**config.mk**
```make
export PLATFORM = asap7
export DESIGN_NAME = reg_share_arbiter
export DESIGN_NICKNAME = d
export VERILOG_FILES = /design/src/rtl/reg_share_arbiter.sv
export SDC_FILE = /design/constraint.sdc
export NUM_CORES = 1
export LEC_CHECK = 0
export BUFFER_PORTS_ARGS = -buffer_cell BUFx2_ASAP7_75t_R
export CORE_ASPECT_RATIO = 1.25
export CORE_UTILIZATION = 38
export CORNER = BC
export CTS_BUF_LIST = BUFx16f_ASAP7_75t_R
export CTS_CLUSTER_SIZE = 20
export DETAILED_ROUTE_END_ITERATION = 8
export GPL_TIMING_DRIVEN = 0
export PLACE_DENSITY = 0.65
export SLEW_MARGIN = 20
export SYNTH_ARGS = -nofsm -noshare
export SYNTH_HDL_FRONTEND = slang
export SYNTH_SLANG_ARGS = --single-unit
```
**constraint.sdc**
```tcl
# times in ps, capacitances in fF
create_clock -name CLK -period 190 [get_ports CLK]
set_input_delay 19 -clock CLK [delete_from_list [all_inputs] [get_ports CLK]]
set_output_delay 19 -clock CLK [all_outputs]
set_load 10 [all_outputs]
```
**src/rtl/reg_share_arbiter.sv**
```systemverilog
// reg_share_arbiter: round-robin arbiter and write sequencer for one shared
// W-bit register. A requester is granted in IDLE, its lane is loaded on the
// GRANT->WRITE edge (if it still requests), then ack pulses for one cycle and
// priority rotates to the requester after the one that wrote.
//
// Handshake: req is a level held until ack (or withdrawn); gnt is registered
// and one-hot or zero; ack is a one-cycle pulse that only ever coincides with
// the matching gnt bit. Dropping req while granted aborts the write.
module reg_share_arbiter #(
   parameter int N  = 4,
   parameter int W  = 8,
   parameter int IW = $clog2(N)
) (
   input  logic           CLK,
   input  logic           CLR,
   input  logic [N-1:0]   req,
   input  logic [N*W-1:0] wdata,
   output logic [N-1:0]   gnt,
   output logic [N-1:0]   ack,
   output logic [W-1:0]   Q,
   output logic           busy,
   output logic [IW-1:0]  owner
);

   typedef enum logic [1:0] {
      IDLE  = 2'd0,
      GRANT = 2'd1,
      WRITE = 2'd2
   } state_t;

   state_t        state, state_nxt;
   logic [IW-1:0] ptr, ptr_nxt;        // first index scanned at next IDLE
   logic [IW-1:0] sel, sel_nxt;        // index of the currently granted lane
   logic [N-1:0]  gnt_nxt, ack_nxt;
   logic [W-1:0]  q_nxt;
   logic [IW-1:0] owner_nxt;
   logic [IW-1:0] pick;                // rotating-priority winner of req
   logic          found;

   assign busy = (state != IDLE);

   // Rotating priority scan: lowest offset from ptr (modulo N) wins.
   always_comb begin
      pick  = '0;
      found = 1'b0;
      for (int k = N - 1; k >= 0; k--) begin
         int idx;
         idx = int'(ptr) + k;
         if (idx >= N) idx = idx - N;
         if (req[idx]) begin
            pick  = idx[IW-1:0];
            found = 1'b1;
         end
      end
   end

   // Next-state and next-output logic for the IDLE/GRANT/WRITE sequencer.
   always_comb begin
      state_nxt = state;
      ptr_nxt   = ptr;
      sel_nxt   = sel;
      gnt_nxt   = gnt;
      ack_nxt   = ack;
      q_nxt     = Q;
      owner_nxt = owner;
      case (state)
         IDLE: begin
            ack_nxt = '0;
            gnt_nxt = '0;
            if (found) begin
               gnt_nxt[pick] = 1'b1;
               sel_nxt       = pick;
               state_nxt     = GRANT;
            end
         end
         GRANT: begin
            if (req[sel]) begin
               q_nxt        = wdata[int'(sel)*W +: W];
               ack_nxt      = '0;
               ack_nxt[sel] = 1'b1;
               owner_nxt    = sel;
               ptr_nxt      = (int'(sel) == N - 1) ? '0 : IW'(int'(sel) + 1);
               state_nxt    = WRITE;
            end else begin
               // Requester withdrew: abort without touching Q, ptr or owner.
               gnt_nxt   = '0;
               state_nxt = IDLE;
            end
         end
         WRITE: begin
            ack_nxt   = '0;
            gnt_nxt   = '0;
            state_nxt = IDLE;
         end
         default: begin
            ack_nxt   = '0;
            gnt_nxt   = '0;
            state_nxt = IDLE;
         end
      endcase
   end

   // State, shared register and registered outputs; CLR clears all at once.
   always_ff @(posedge CLK or posedge CLR) begin
      if (CLR) begin
         state <= IDLE;
         ptr   <= '0;
         sel   <= '0;
         gnt   <= '0;
         ack   <= '0;
         Q     <= '0;
         owner <= '0;
      end else begin
         state <= state_nxt;
         ptr   <= ptr_nxt;
         sel   <= sel_nxt;
         gnt   <= gnt_nxt;
         ack   <= ack_nxt;
         Q     <= q_nxt;
         owner <= owner_nxt;
      end
   end

endmodule

```
**asap7_excerpts/config.mk**
```make
# Excerpt of asap7/config.mk
# The design's config.mk overrides what is set with ?=.
export DONT_USE_CELLS          = *x1p*_ASAP7* *xp*_ASAP7*
export DONT_USE_CELLS          += SDF* ICG*
export MIN_ROUTING_LAYER       ?= M2
export MIN_CLK_ROUTING_LAYER   ?= M4
export MAX_ROUTING_LAYER       ?= M7
```
**asap7_excerpts/tech.lef**
```lef
# Excerpt of asap7/lef/asap7_tech_1x_201209.lef
LAYER M2
  TYPE ROUTING ;
  DIRECTION HORIZONTAL ;
  WIDTH 0.018 ;
  PITCH 0.045 0.036 ;
END M2
LAYER M3
  TYPE ROUTING ;
  DIRECTION VERTICAL ;
  PITCH 0.036 ;
  WIDTH 0.018 ;
END M3
LAYER M4
  TYPE ROUTING ;
  DIRECTION HORIZONTAL ;
  PITCH 0.048 ;
  WIDTH 0.024 ;
END M4
LAYER M5
  TYPE ROUTING ;
  DIRECTION VERTICAL ;
  PITCH 0.048 ;
  WIDTH 0.024 ;
END M5
LAYER M6
  TYPE ROUTING ;
  DIRECTION HORIZONTAL ;
  PITCH 0.064 ;
  WIDTH 0.032 ;
END M6
LAYER M7
  TYPE ROUTING ;
  DIRECTION VERTICAL ;
  PITCH 0.064 ;
  WIDTH 0.032 ;
  TYPE ROUTING ;
  DIRECTION VERTICAL ;
END M7
# Excerpt of asap7/lef/asap7sc7p5t_28_R_1x_220121a.lef
SITE asap7sc7p5t
  CLASS CORE ;
  SIZE 0.054 BY 0.270 ;
END asap7sc7p5t
```
**asap7_excerpts/setRC.tcl**
```tcl
# Excerpt of asap7/setRC.tcl
# Resistance in kohm and capacitance in fF, per um of wire. Final timing uses extracted values instead.
set_layer_rc -layer M2 -resistance 4.62311E-02 -capacitance 1.84542E-01
set_layer_rc -layer M3 -resistance 3.63251E-02 -capacitance 1.53955E-01
set_layer_rc -layer M4 -resistance 2.03083E-02 -capacitance 1.89434E-01
set_layer_rc -layer M5 -resistance 1.93005E-02 -capacitance 1.71593E-01
set_layer_rc -layer M6 -resistance 1.18619E-02 -capacitance 1.76146E-01
set_layer_rc -layer M7 -resistance 1.25311E-02 -capacitance 1.47030E-01
set_wire_rc -signal -resistance 3.23151E-02 -capacitance 1.73323E-01
set_wire_rc -clock -resistance 5.13971E-02 -capacitance 1.44549E-01
```
**asap7_excerpts/cells.lib**
```liberty
/* Excerpt of the cell library that the flow read, with its values unchanged. It holds, for a
   selection of cell families, the type with the most total area after synthesis of the first run.
   It also covers part of the worst setup path after synthesis of the first run. Delay tables are
   given for some arcs of that path, cut to the rows and columns near its slews and loads. Units and
   nominal conditions, the same in each file, are given once. Other cells, attributes and tables are
   omitted. */
/* asap7/lib/NLDM/asap7sc7p5t_INVBUF_RVT_FF_nldm_220122.lib.gz */
library (asap7sc7p5t_INVBUF_RVT_FF_nldm_211120) {
  delay_model : table_lookup;
  capacitive_load_unit (1,ff);
  leakage_power_unit : "1pW";
  time_unit : "1ps";
  voltage_unit : "1V";
  nom_temperature : 0;
  nom_voltage : 0.77;
  operating_conditions (PVT_0P77V_0C) {
    process : 1;
    temperature : 0;
    voltage : 0.77;
  }
  lu_table_template (delay_template_7x7_x1) {
    variable_1 : input_net_transition;
    variable_2 : total_output_net_capacitance;
  }
  cell (BUFx3_ASAP7_75t_R) {
    area : 0.08748;
    pin (Y) {
      direction : output;
      function : "A";
      timing () {
        related_pin : "A";
        timing_sense : positive_unate;
        timing_type : combinational;
        cell_fall (delay_template_7x7_x1) {
          index_1 ("20, 40, 80");
          index_2 ("5.76, 11.52, 23.04");
          values ( \
            "21.196, 26.0084, 35.091", \
            "26.0286, 30.9357, 40.0614", \
            "32.795, 37.8172, 47.0131" \
          );
        }
      }
    }
    pin (A) {
      direction : input;
      capacitance : 0.693513;
      rise_capacitance : 0.693366;
      fall_capacitance : 0.693513;
    }
  }
  cell (INVx1_ASAP7_75t_R) {
    area : 0.04374;
    leakage_power () {
      value : 32.6162;
    }
    pin (Y) {
      direction : output;
      function : "!A";
      timing () {
        related_pin : "A";
        timing_sense : negative_unate;
        timing_type : combinational;
        cell_rise (delay_template_7x7_x1) {
          index_1 ("10, 20, 40");
          index_2 ("0.72, 1.44, 2.88");
          values ( \
            "6.61307, 8.77241, 12.5882", \
            "8.68634, 11.5546, 16.0743", \
            "11.5826, 15.3862, 21.4407" \
          );
        }
      }
    }
    pin (A) {
      direction : input;
      capacitance : 0.683716;
      rise_capacitance : 0.683678;
      fall_capacitance : 0.683716;
    }
  }
}
/* asap7/lib/NLDM/asap7sc7p5t_OA_RVT_FF_nldm_211120.lib.gz */
library (asap7sc7p5t_OA_RVT_FF_nldm_211120) {
  cell (OAI21x1_ASAP7_75t_R) {
    area : 0.11664;
    leakage_power () {
      value : 91.5746;
    }
    pin (Y) {
      direction : output;
      function : "(!A1 * !A2) + (!B)";
    }
    pin (A1) {
      direction : input;
      capacitance : 1.23921;
      rise_capacitance : 1.23921;
      fall_capacitance : 1.22492;
    }
    pin (A2) {
      direction : input;
      capacitance : 1.07892;
      rise_capacitance : 1.07761;
      fall_capacitance : 1.07892;
    }
    pin (B) {
      direction : input;
      capacitance : 1.37889;
      rise_capacitance : 1.37827;
      fall_capacitance : 1.37889;
    }
  }
}
/* asap7/lib/NLDM/asap7sc7p5t_SIMPLE_RVT_FF_nldm_211120.lib.gz */
library (asap7sc7p5t_SIMPLE_RVT_FF_nldm_250407) {
  lu_table_template (delay_template_7x7) {
    variable_1 : input_net_transition;
    variable_2 : total_output_net_capacitance;
  }
  cell (AND3x1_ASAP7_75t_R) {
    area : 0.08748;
    pin (Y) {
      direction : output;
      function : "(A * B * C)";
      timing () {
        related_pin : "C";
        timing_sense : positive_unate;
        timing_type : combinational;
        cell_rise (delay_template_7x7) {
          index_1 ("10, 20");
          index_2 ("2.88, 5.76, 11.52");
          values ( \
            "24.8589, 32.8505, 48.1122", \
            "26.0782, 34.0846, 49.3432" \
          );
        }
      }
    }
    pin (A) {
      direction : input;
      capacitance : 0.653322;
      rise_capacitance : 0.652422;
      fall_capacitance : 0.653322;
    }
    pin (B) {
      direction : input;
      capacitance : 0.612447;
      rise_capacitance : 0.612447;
      fall_capacitance : 0.601276;
    }
    pin (C) {
      direction : input;
      capacitance : 0.645417;
      rise_capacitance : 0.645417;
      fall_capacitance : 0.633478;
    }
  }
}
/* asap7/lib/NLDM/asap7sc7p5t_SEQ_RVT_FF_nldm_220123.lib */
library (asap7sc7p5t_SEQ_RVT_FF_nldm_220123) {
  lu_table_template (delay_template_7x7) {
    variable_1 : input_net_transition;
    variable_2 : total_output_net_capacitance;
  }
  cell (DFFASRHQNx1_ASAP7_75t_R) {
    area : 0.37908;
    leakage_power () {
      value : 190.671;
    }
    pin (QN) {
      direction : output;
      function : "IQN";
      timing () {
        related_pin : "CLK";
        timing_sense : non_unate;
        timing_type : rising_edge;
        cell_fall (delay_template_7x7) {
          index_1 ("5, 10");
          index_2 ("2.88, 5.76");
          values ( \
            "46.7566, 56.3899", \
            "48.2945, 57.9249" \
          );
        }
      }
    }
    pin (CLK) {
      direction : input;
      capacitance : 0.503152;
      rise_capacitance : 0.503152;
      fall_capacitance : 0.502958;
    }
    pin (D) {
      direction : input;
      capacitance : 0.623429;
      rise_capacitance : 0.623429;
      fall_capacitance : 0.620511;
    }
    pin (RESETN) {
      direction : input;
      capacitance : 0.802909;
      rise_capacitance : 0.802909;
      fall_capacitance : 0.800303;
    }
    pin (SETN) {
      direction : input;
      capacitance : 1.16446;
      rise_capacitance : 1.16211;
      fall_capacitance : 1.16446;
    }
    ff (IQN,IQNN) {
      clear : "!SETN";
      clocked_on : "CLK";
      next_state : "!D";
      preset : "!RESETN";
    }
  }
}
```
Cells and area after synthesis of the first run, for the excerpt's cell types
- instances and area (cell type ; number ; area (µm²)):
    DFFASRHQNx1 ; 24 ; 9.098
    OAI21x1 ; 17 ; 1.983
    INVx1 ; 34 ; 1.487
    AND3x1 ; 2 ; 0.175
    BUFx3 ; 2 ; 0.175
    other types (24) ; 99 ; 11.022
    total ; 178 ; 23.940

Slew, load and delay along the worst setup path after synthesis of the first run
No wires, ideal clock.
- kind: reg2reg
- launch clock arrival: 0.0 ps
- arcs (cell type ; arc ; edge in and out ; input slew (ps) ; fanout ; output load (fF) ; cell delay (ps) ; output arrival (ps)):
    DFFASRHQNx1 ; CLK -> QN ; rise -> fall ; 0.0 ; 3 ; 4.50 ; 50.6 ; 50.6
    INVx1 ; A -> Y ; fall -> rise ; 34.5 ; 3 ; 1.74 ; 15.5 ; 66.1
    AND3x1 ; C -> Y ; rise -> rise ; 19.0 ; 5 ; 3.42 ; 27.5 ; 93.6
    AOI22x1 ; B2 -> Y ; rise -> fall ; 25.1 ; 6 ; 5.95 ; 24.1 ; 117.7
    BUFx3 ; A -> Y ; fall -> fall ; 36.2 ; 10 ; 12.01 ; 30.4 ; 148.1
    AOI22x1 ; B1 -> Y ; fall -> rise ; 23.4 ; 1 ; 0.62 ; 12.9 ; 161.0
- arrival time: 161.0 ps
- required time: 174.6 ps
- slack: 13.6 ps

==> results of run 1 <==
## flip-flops by register name, indices dropped and copies added, names as in the netlist
| name | cells |
|---|---|
| ack | 4 |
| Q | 8 |
| owner | 2 |
| state | 2 |
| ptr | 2 |
| gnt | 4 |
| sel | 2 |
## where the power goes
group | switching, uW | total, uW | leakage (uW) | internal [uW]
combinational | 644 | 1040 | 0.0113 | 400
clock | 73.4 | 220 | 0.00103 | 147
sequential | 61.3 | 365 | 0.00270 | 303
total | 778 | 1630 | 0.0151 | 850
## cells in the final DEF, fill, tap and decap left out
master	count
DFFASRHQNx1	24
BUFx2	61
AO221x1	10
NAND3x2	1
OA21x2	4
AO211x2	1
XOR2x2	1
OR2x2	8
INVx1	34
BUFx16f	3
OAI22x1	2
OAI21x1	17
OA211x2	13
INVx2	1
AO32x1	4
AO21x1	13
BUFx3	3
NAND2x1	10
INVx4	2
BUFx6f	4
AND3x1	2
AOI22x1	4
BUFx4f	1
AND2x2	4
TIEHIx1	24
AOI221x1	1
AOI211x1	2
AO22x2	2
OR4x2	1
INVx3	1
AO21x2	1
OR2x4	1
## metal layers
metal,wire (um),vias to the layer above
M7,0,-
M6,0,0
M5,53,0
M4,39,42
M3,254,113
M2,193,1025
M1,-,753
## metrics by stage
stage	cells	util, %
4_1_cts	322	52.3
6_report	324	52.7
3_5_place_dp	318	50.6
3_3_place_gp	318	50.6
5_1_grt	324	52.7
2_1_floorplan	201	-
## final cells by class
cell class	instances	share of cell area, %
plain buffers	14	4.28
repair buffers	55	12.6
well taps	64	5.83
tie cells	24	3.28
inverters	37	5.38
flip-flops and latches	24	28.4
multi-input cells	102	36.9
clock buffers	3	3.01
clock inverters	1	0.228
## worst max-delay path by stage
stage | start | end | depth (start not counted)
5_1_grt | sel[1] | Q[2] | 6
3_3_place_gp | state[0] | ptr[0] | 5
4_1_cts | sel[1] | ptr[1] | 6
6_report | sel[1] | Q[2] | 6
2_1_floorplan | state[0] | ptr[0] | 5
3_5_place_dp | sel[1] | Q[2] | 6
## logic make-up (layout without fill, tap and decap cells)
logic type             Yosys count  count (layout)  synth area share (%)
AO/OA/AOI/OAI                   74              74                  37.7
XOR/XNOR                         1               1                 0.670
buffers and inverters           51             110                  12.5
flip-flops                      24              24                  38.0
other                            1              24                 0.183
AND/OR/NAND/NOR                 27              27                  11.0
## timing repair
item / 4_1_cts / 5_1_grt
setup buffers: 0 / 2
gates resized for setup: 1 / 3
endpoints found under the setup margin: 5 / 11
==> out/results.ini, run 1 <==
[timing]
setup_viol = 0
drv_slew = 0
rsz0062_at_grt = false
max_freq_ghz = 5.42
tightestPinTransition_ps = 150
finalHoldViolCount = 0
finalSetupTns_ps = 0
holdWs_ps = 8.42
clock_skew_ps = 1.75
setup_ws_ps = 5.56
slew_headroom_pct = 53.0
period_needed_ps = 184
min_period_over_period_pct = 97.1

[finish]
area_growth_pct = 33.6
drive_gt1_share_pct = 43.5
nets = 299
seqCellArea_um2 = 9.10
n_antenna_cell = 0
num-fill-cells = 364
final_area_um2 = 32.0
multi_input_area_um2 = 11.8

[synth]
ys_types = 29
ys_ff_latch = 24
yosysSeqAreaShare_pct = 38.0
post-synth-top-count-cell = INVx1
synth_area_leaders = DFFASRHQNx1 38%, OAI21x1 8.3%, OA211x2 6.3%, INVx1 6.2%, AO221x1 6.1%
synth_top_cells_by_count = 34 x INVx1, 24 x DFFASRHQNx1, 17 x OAI21x1
ys_async_sr_fraction_pct = 100
synth_largest_area_cell = DFFASRHQNx1
synthFlopType = DFFASRHQNx1
avgSynthCellArea_um2 = 0.134
synth_warnings = 1
synth_top_area_share_pct = 38.0
netlist_instances = 178
synthesis.area_um2 = 23.9

[global_routing]
grtUsagem2_pct = 14.2
grt_pass1_wl_um = 856
grt_pass1_vias = 1902
grt_max_degree = 25
busiest_layer = M2
grtUsagem4_pct = 2.25
m3_usage_pct = 13.2
track_usage_pct = 6.91
gr-total-overflow = 0

[critical_path]
slowest_delay_ps = 47
cp-end-kind = register
worst-path-max-fanout = 10
r2r_end = Q[2]
r2r_start = sel[1]
path_buf_inv = 3
cp.arrival_ps = 199
path_class = reg -> reg
r2r_cells = 6
worstPathCellList = BUFx4f, INVx4, AO21x1, AOI22x1, BUFx6f, OAI21x1
worst_setup_path_start_kind = register
cp.required_ps = 205
path_delay_family = buffers and inverters
r2r_slack_ps = 6
crit_slowest_cell = DFFASRHQNx1

[pwr]
pwr_density_cell_nw_per_um2 = 50900
power_leakage_uw = 0.0151
p_total_uw = 1630
ir_drop_mv = 11.3

[die]
num_io_pins = 57
die_h_um = 10.9
dieArea_um2 = 98.9
die_w_um = 9.10
initial_utilization_pct = 39.5
design.core.area_um2 = 60.7
row_count = 32

[cts]
cts_root_buf = BUFx16f
cts_made_buffers = 3
clkTransAtPathRegs_ps = 9
cts_tree = built
ctsHtreeMaxLevel = 1
clockBufferDepth = 2
clock_sinks = 24
clock_latency_ps = 29
cts-hold-fix-buffers = 0

[placed_design]
dpl.hpwl_um = 424
post-place-ws_ps = 0.756
port_buffers = 53
place_congestion = 0.513
post_dp_cell_area_um2 = 30.7

[routing]
drc = 0
dr.pass1.iters = 3
drt_iter0_markers = 66
final_antenna_net_count = 0
routedWlPerCell_um = 1.67
viasPerCell = 5.97
wl_um = 541
vias = 1933

[flow_run]
cap_violations = 0

[worst_hold_path]
hold_class = in -> reg
min_from = req[0]
whs_path_depth = 2
holdPathEnd = ack[0]

[status]
status = completed

Power figures use the tool's default switching activity.
==> run 2: changes to the inputs <==
==> constraint.sdc (replaced) <==
# times in ps, capacitances in fF
create_clock -name CLK -period 230 [get_ports CLK]
set_input_delay 23 -clock CLK [delete_from_list [all_inputs] [get_ports CLK]]
set_output_delay 23 -clock CLK [all_outputs]
set_load 10 [all_outputs]
==> run 2 against run 1 <==
- wire length down 0.18%
- critical path type unchanged
- largest power group unchanged
- count of clock-buffer cells in the layout unchanged
- final area down 0.87%
- global-route usage about the same
- combinational power decreased by 19%
- final cell count fell by 0.62%
- via count decreased by 0.52%
- die area stayed put
- register-to-register slack better by 34 ps
- worst hold slack better by 4.1 ps
- sequential cell count stayed put
==> out/results.ini, run 2 (same netlist as run 1, synthesis figures left out) <==
[cts]
cts_root_buf = BUFx16f
clockBufferDepth = 2
cts-hold-fix-buffers = 0
cts_made_buffers = 3
post-cts-setup-buffer-count = 0
cts_resized = 0
ctsHtreeMaxLevel = 1
clkTransAtPathRegs_ps = 10
clock_sinks = 24
cts_tree = built
clock_latency_ps = 29

[routing]
vias = 1923
dr.pass1.iters = 4
drc = 0
routedWlPerCell_um = 1.68
wl_m2_um = 180
viasPerCell = 5.97
dr_wl_m4_um = 51
wl_um = 540
wl_m3_um = 254
drt_iter0_markers = 56
final_antenna_net_count = 0

[timing]
min_period_over_period_pct = 82.9
drv_slew = 0
setup_viol = 0
clock_skew_ps = 1.60
finalSetupTns_ps = 0
holdWs_ps = 12.5
max_freq_ghz = 5.24
period_needed_ps = 191
slew_headroom_pct = 52.7
setup_ws_ps = 39.3
rsz0062_at_grt = false
finalHoldViolCount = 0
tightestPinTransition_ps = 151

[finish]
num-fill-cells = 365
nets = 297
layout_commonest_cell = BUFx2
regMostFlops = Q
drive_gt1_share_pct = 43.0
top_regs = Q x8, ack x4, gnt x4
seqCellArea_um2 = 9.10
multi_input_area_um2 = 11.8
final_area_um2 = 31.7
area_growth_pct = 32.5
largest_reg_flops = 8
n_antenna_cell = 0
mostFrequentLayoutCells = 62 x BUFx2, 34 x INVx1, 24 x DFFASRHQNx1, 24 x TIEHIx1, 17 x OAI21x1
utilization_pct = 52.3

[placed_design]
place_congestion = 0.513
post-place-ws_ps = 40.8
post_dp_cell_area_um2 = 30.7
port_buffers = 53
dpl.hpwl_um = 424

[pwr]
pwr_density_cell_nw_per_um2 = 41800
p_switching_uw = 638
switching_share_pct = 48.1
power_frac_comb_pct = 63.3
power_frac_seq_pct = 22.9
ir_drop_mv = 9.27
power_leakage_uw = 0.0148
clock_power_share_pct = 13.7
power.internal_uw = 688

[critical_path]
worst_setup_path_start_kind = register
cp.arrival_ps = 205
cp.required_ps = 245
r2r_cells = 5
r2r_slack_ps = 39
path_class = reg -> reg
worst-path-max-fanout = 10
cp-end-kind = register

[worst_hold_path]
hold_class = in -> reg
whs_path_depth = 2

[status]
status = completed

[flow_run]
cap_violations = 0

[die]
die_w_um = 9.10
die_h_um = 10.9
row_count = 32
design.core.area_um2 = 60.7
dieArea_um2 = 98.9
initial_utilization_pct = 39.5
num_io_pins = 57

[global_routing]
grt_pass1_vias = 1900
grt_max_degree = 25
track_usage_pct = 6.90
grt_pass1_wl_um = 854
gr-total-overflow = 0

[run 2: per-layer routing]
| layer | share of wire, % | GRT usage, % | vias to the layer above |
|---|---|---|---|
| M1 | - | - | 749 |
| M7 | 0 | 0 | - |
| M6 | 0 | 0 | 0 |
| M5 | 9.8 | 4.43 | 0 |
| M4 | 9.4 | 2.25 | 43 |
| M2 | 33 | 14.1 | 1004 |
| M3 | 47 | 13.2 | 127 |
[run 2: power by group through the flow]
stage	clock, uW	sequential (uW)	combinational (uW)
after floorplan	0	299	712
after global placement	0	307	840
after detailed placement	0	308	844
after CTS	185	305	845
after global routing	189	308	873
final	182	304	840
[run 2: path summary, 6_finish.rpt]
path	start	endpoint
setup / recovery	state[0]	Q[2]
hold / removal	req[0]	ack[0]
setup reg to reg	state[0]	Q[2]
hold reg to reg	gnt[0]	gnt[0]
max in group asynchronous	CLR	ptr[0]
min in group asynchronous	CLR	Q[3]
[run 2: stage by stage]
stage	instances	total power, uW
2_1_floorplan	201	1010
3_3_place_gp	318	1150
3_5_place_dp	318	1150
4_1_cts	322	1330
5_1_grt	322	1370
6_report	322	1330
[run 2: layout make-up]
class | instances | share of cell area, %
multi-input cells | 102 | 37.2
clock buffers | 3 | 3.03
tie cells | 24 | 3.31
well taps | 64 | 5.89
inverters | 37 | 5.43
flip-flops and latches | 24 | 28.7
plain buffers | 14 | 4.00
repair buffers | 53 | 12.2
clock inverters | 1 | 0.230
[run 2: worst max-delay path, stage by stage, from the launching register on]
cell and delay [ps]:
DFFASRHQNx1 55, INVx1 17, AND3x1 29, AOI22x1 27, BUFx3 32, OAI21x1 14
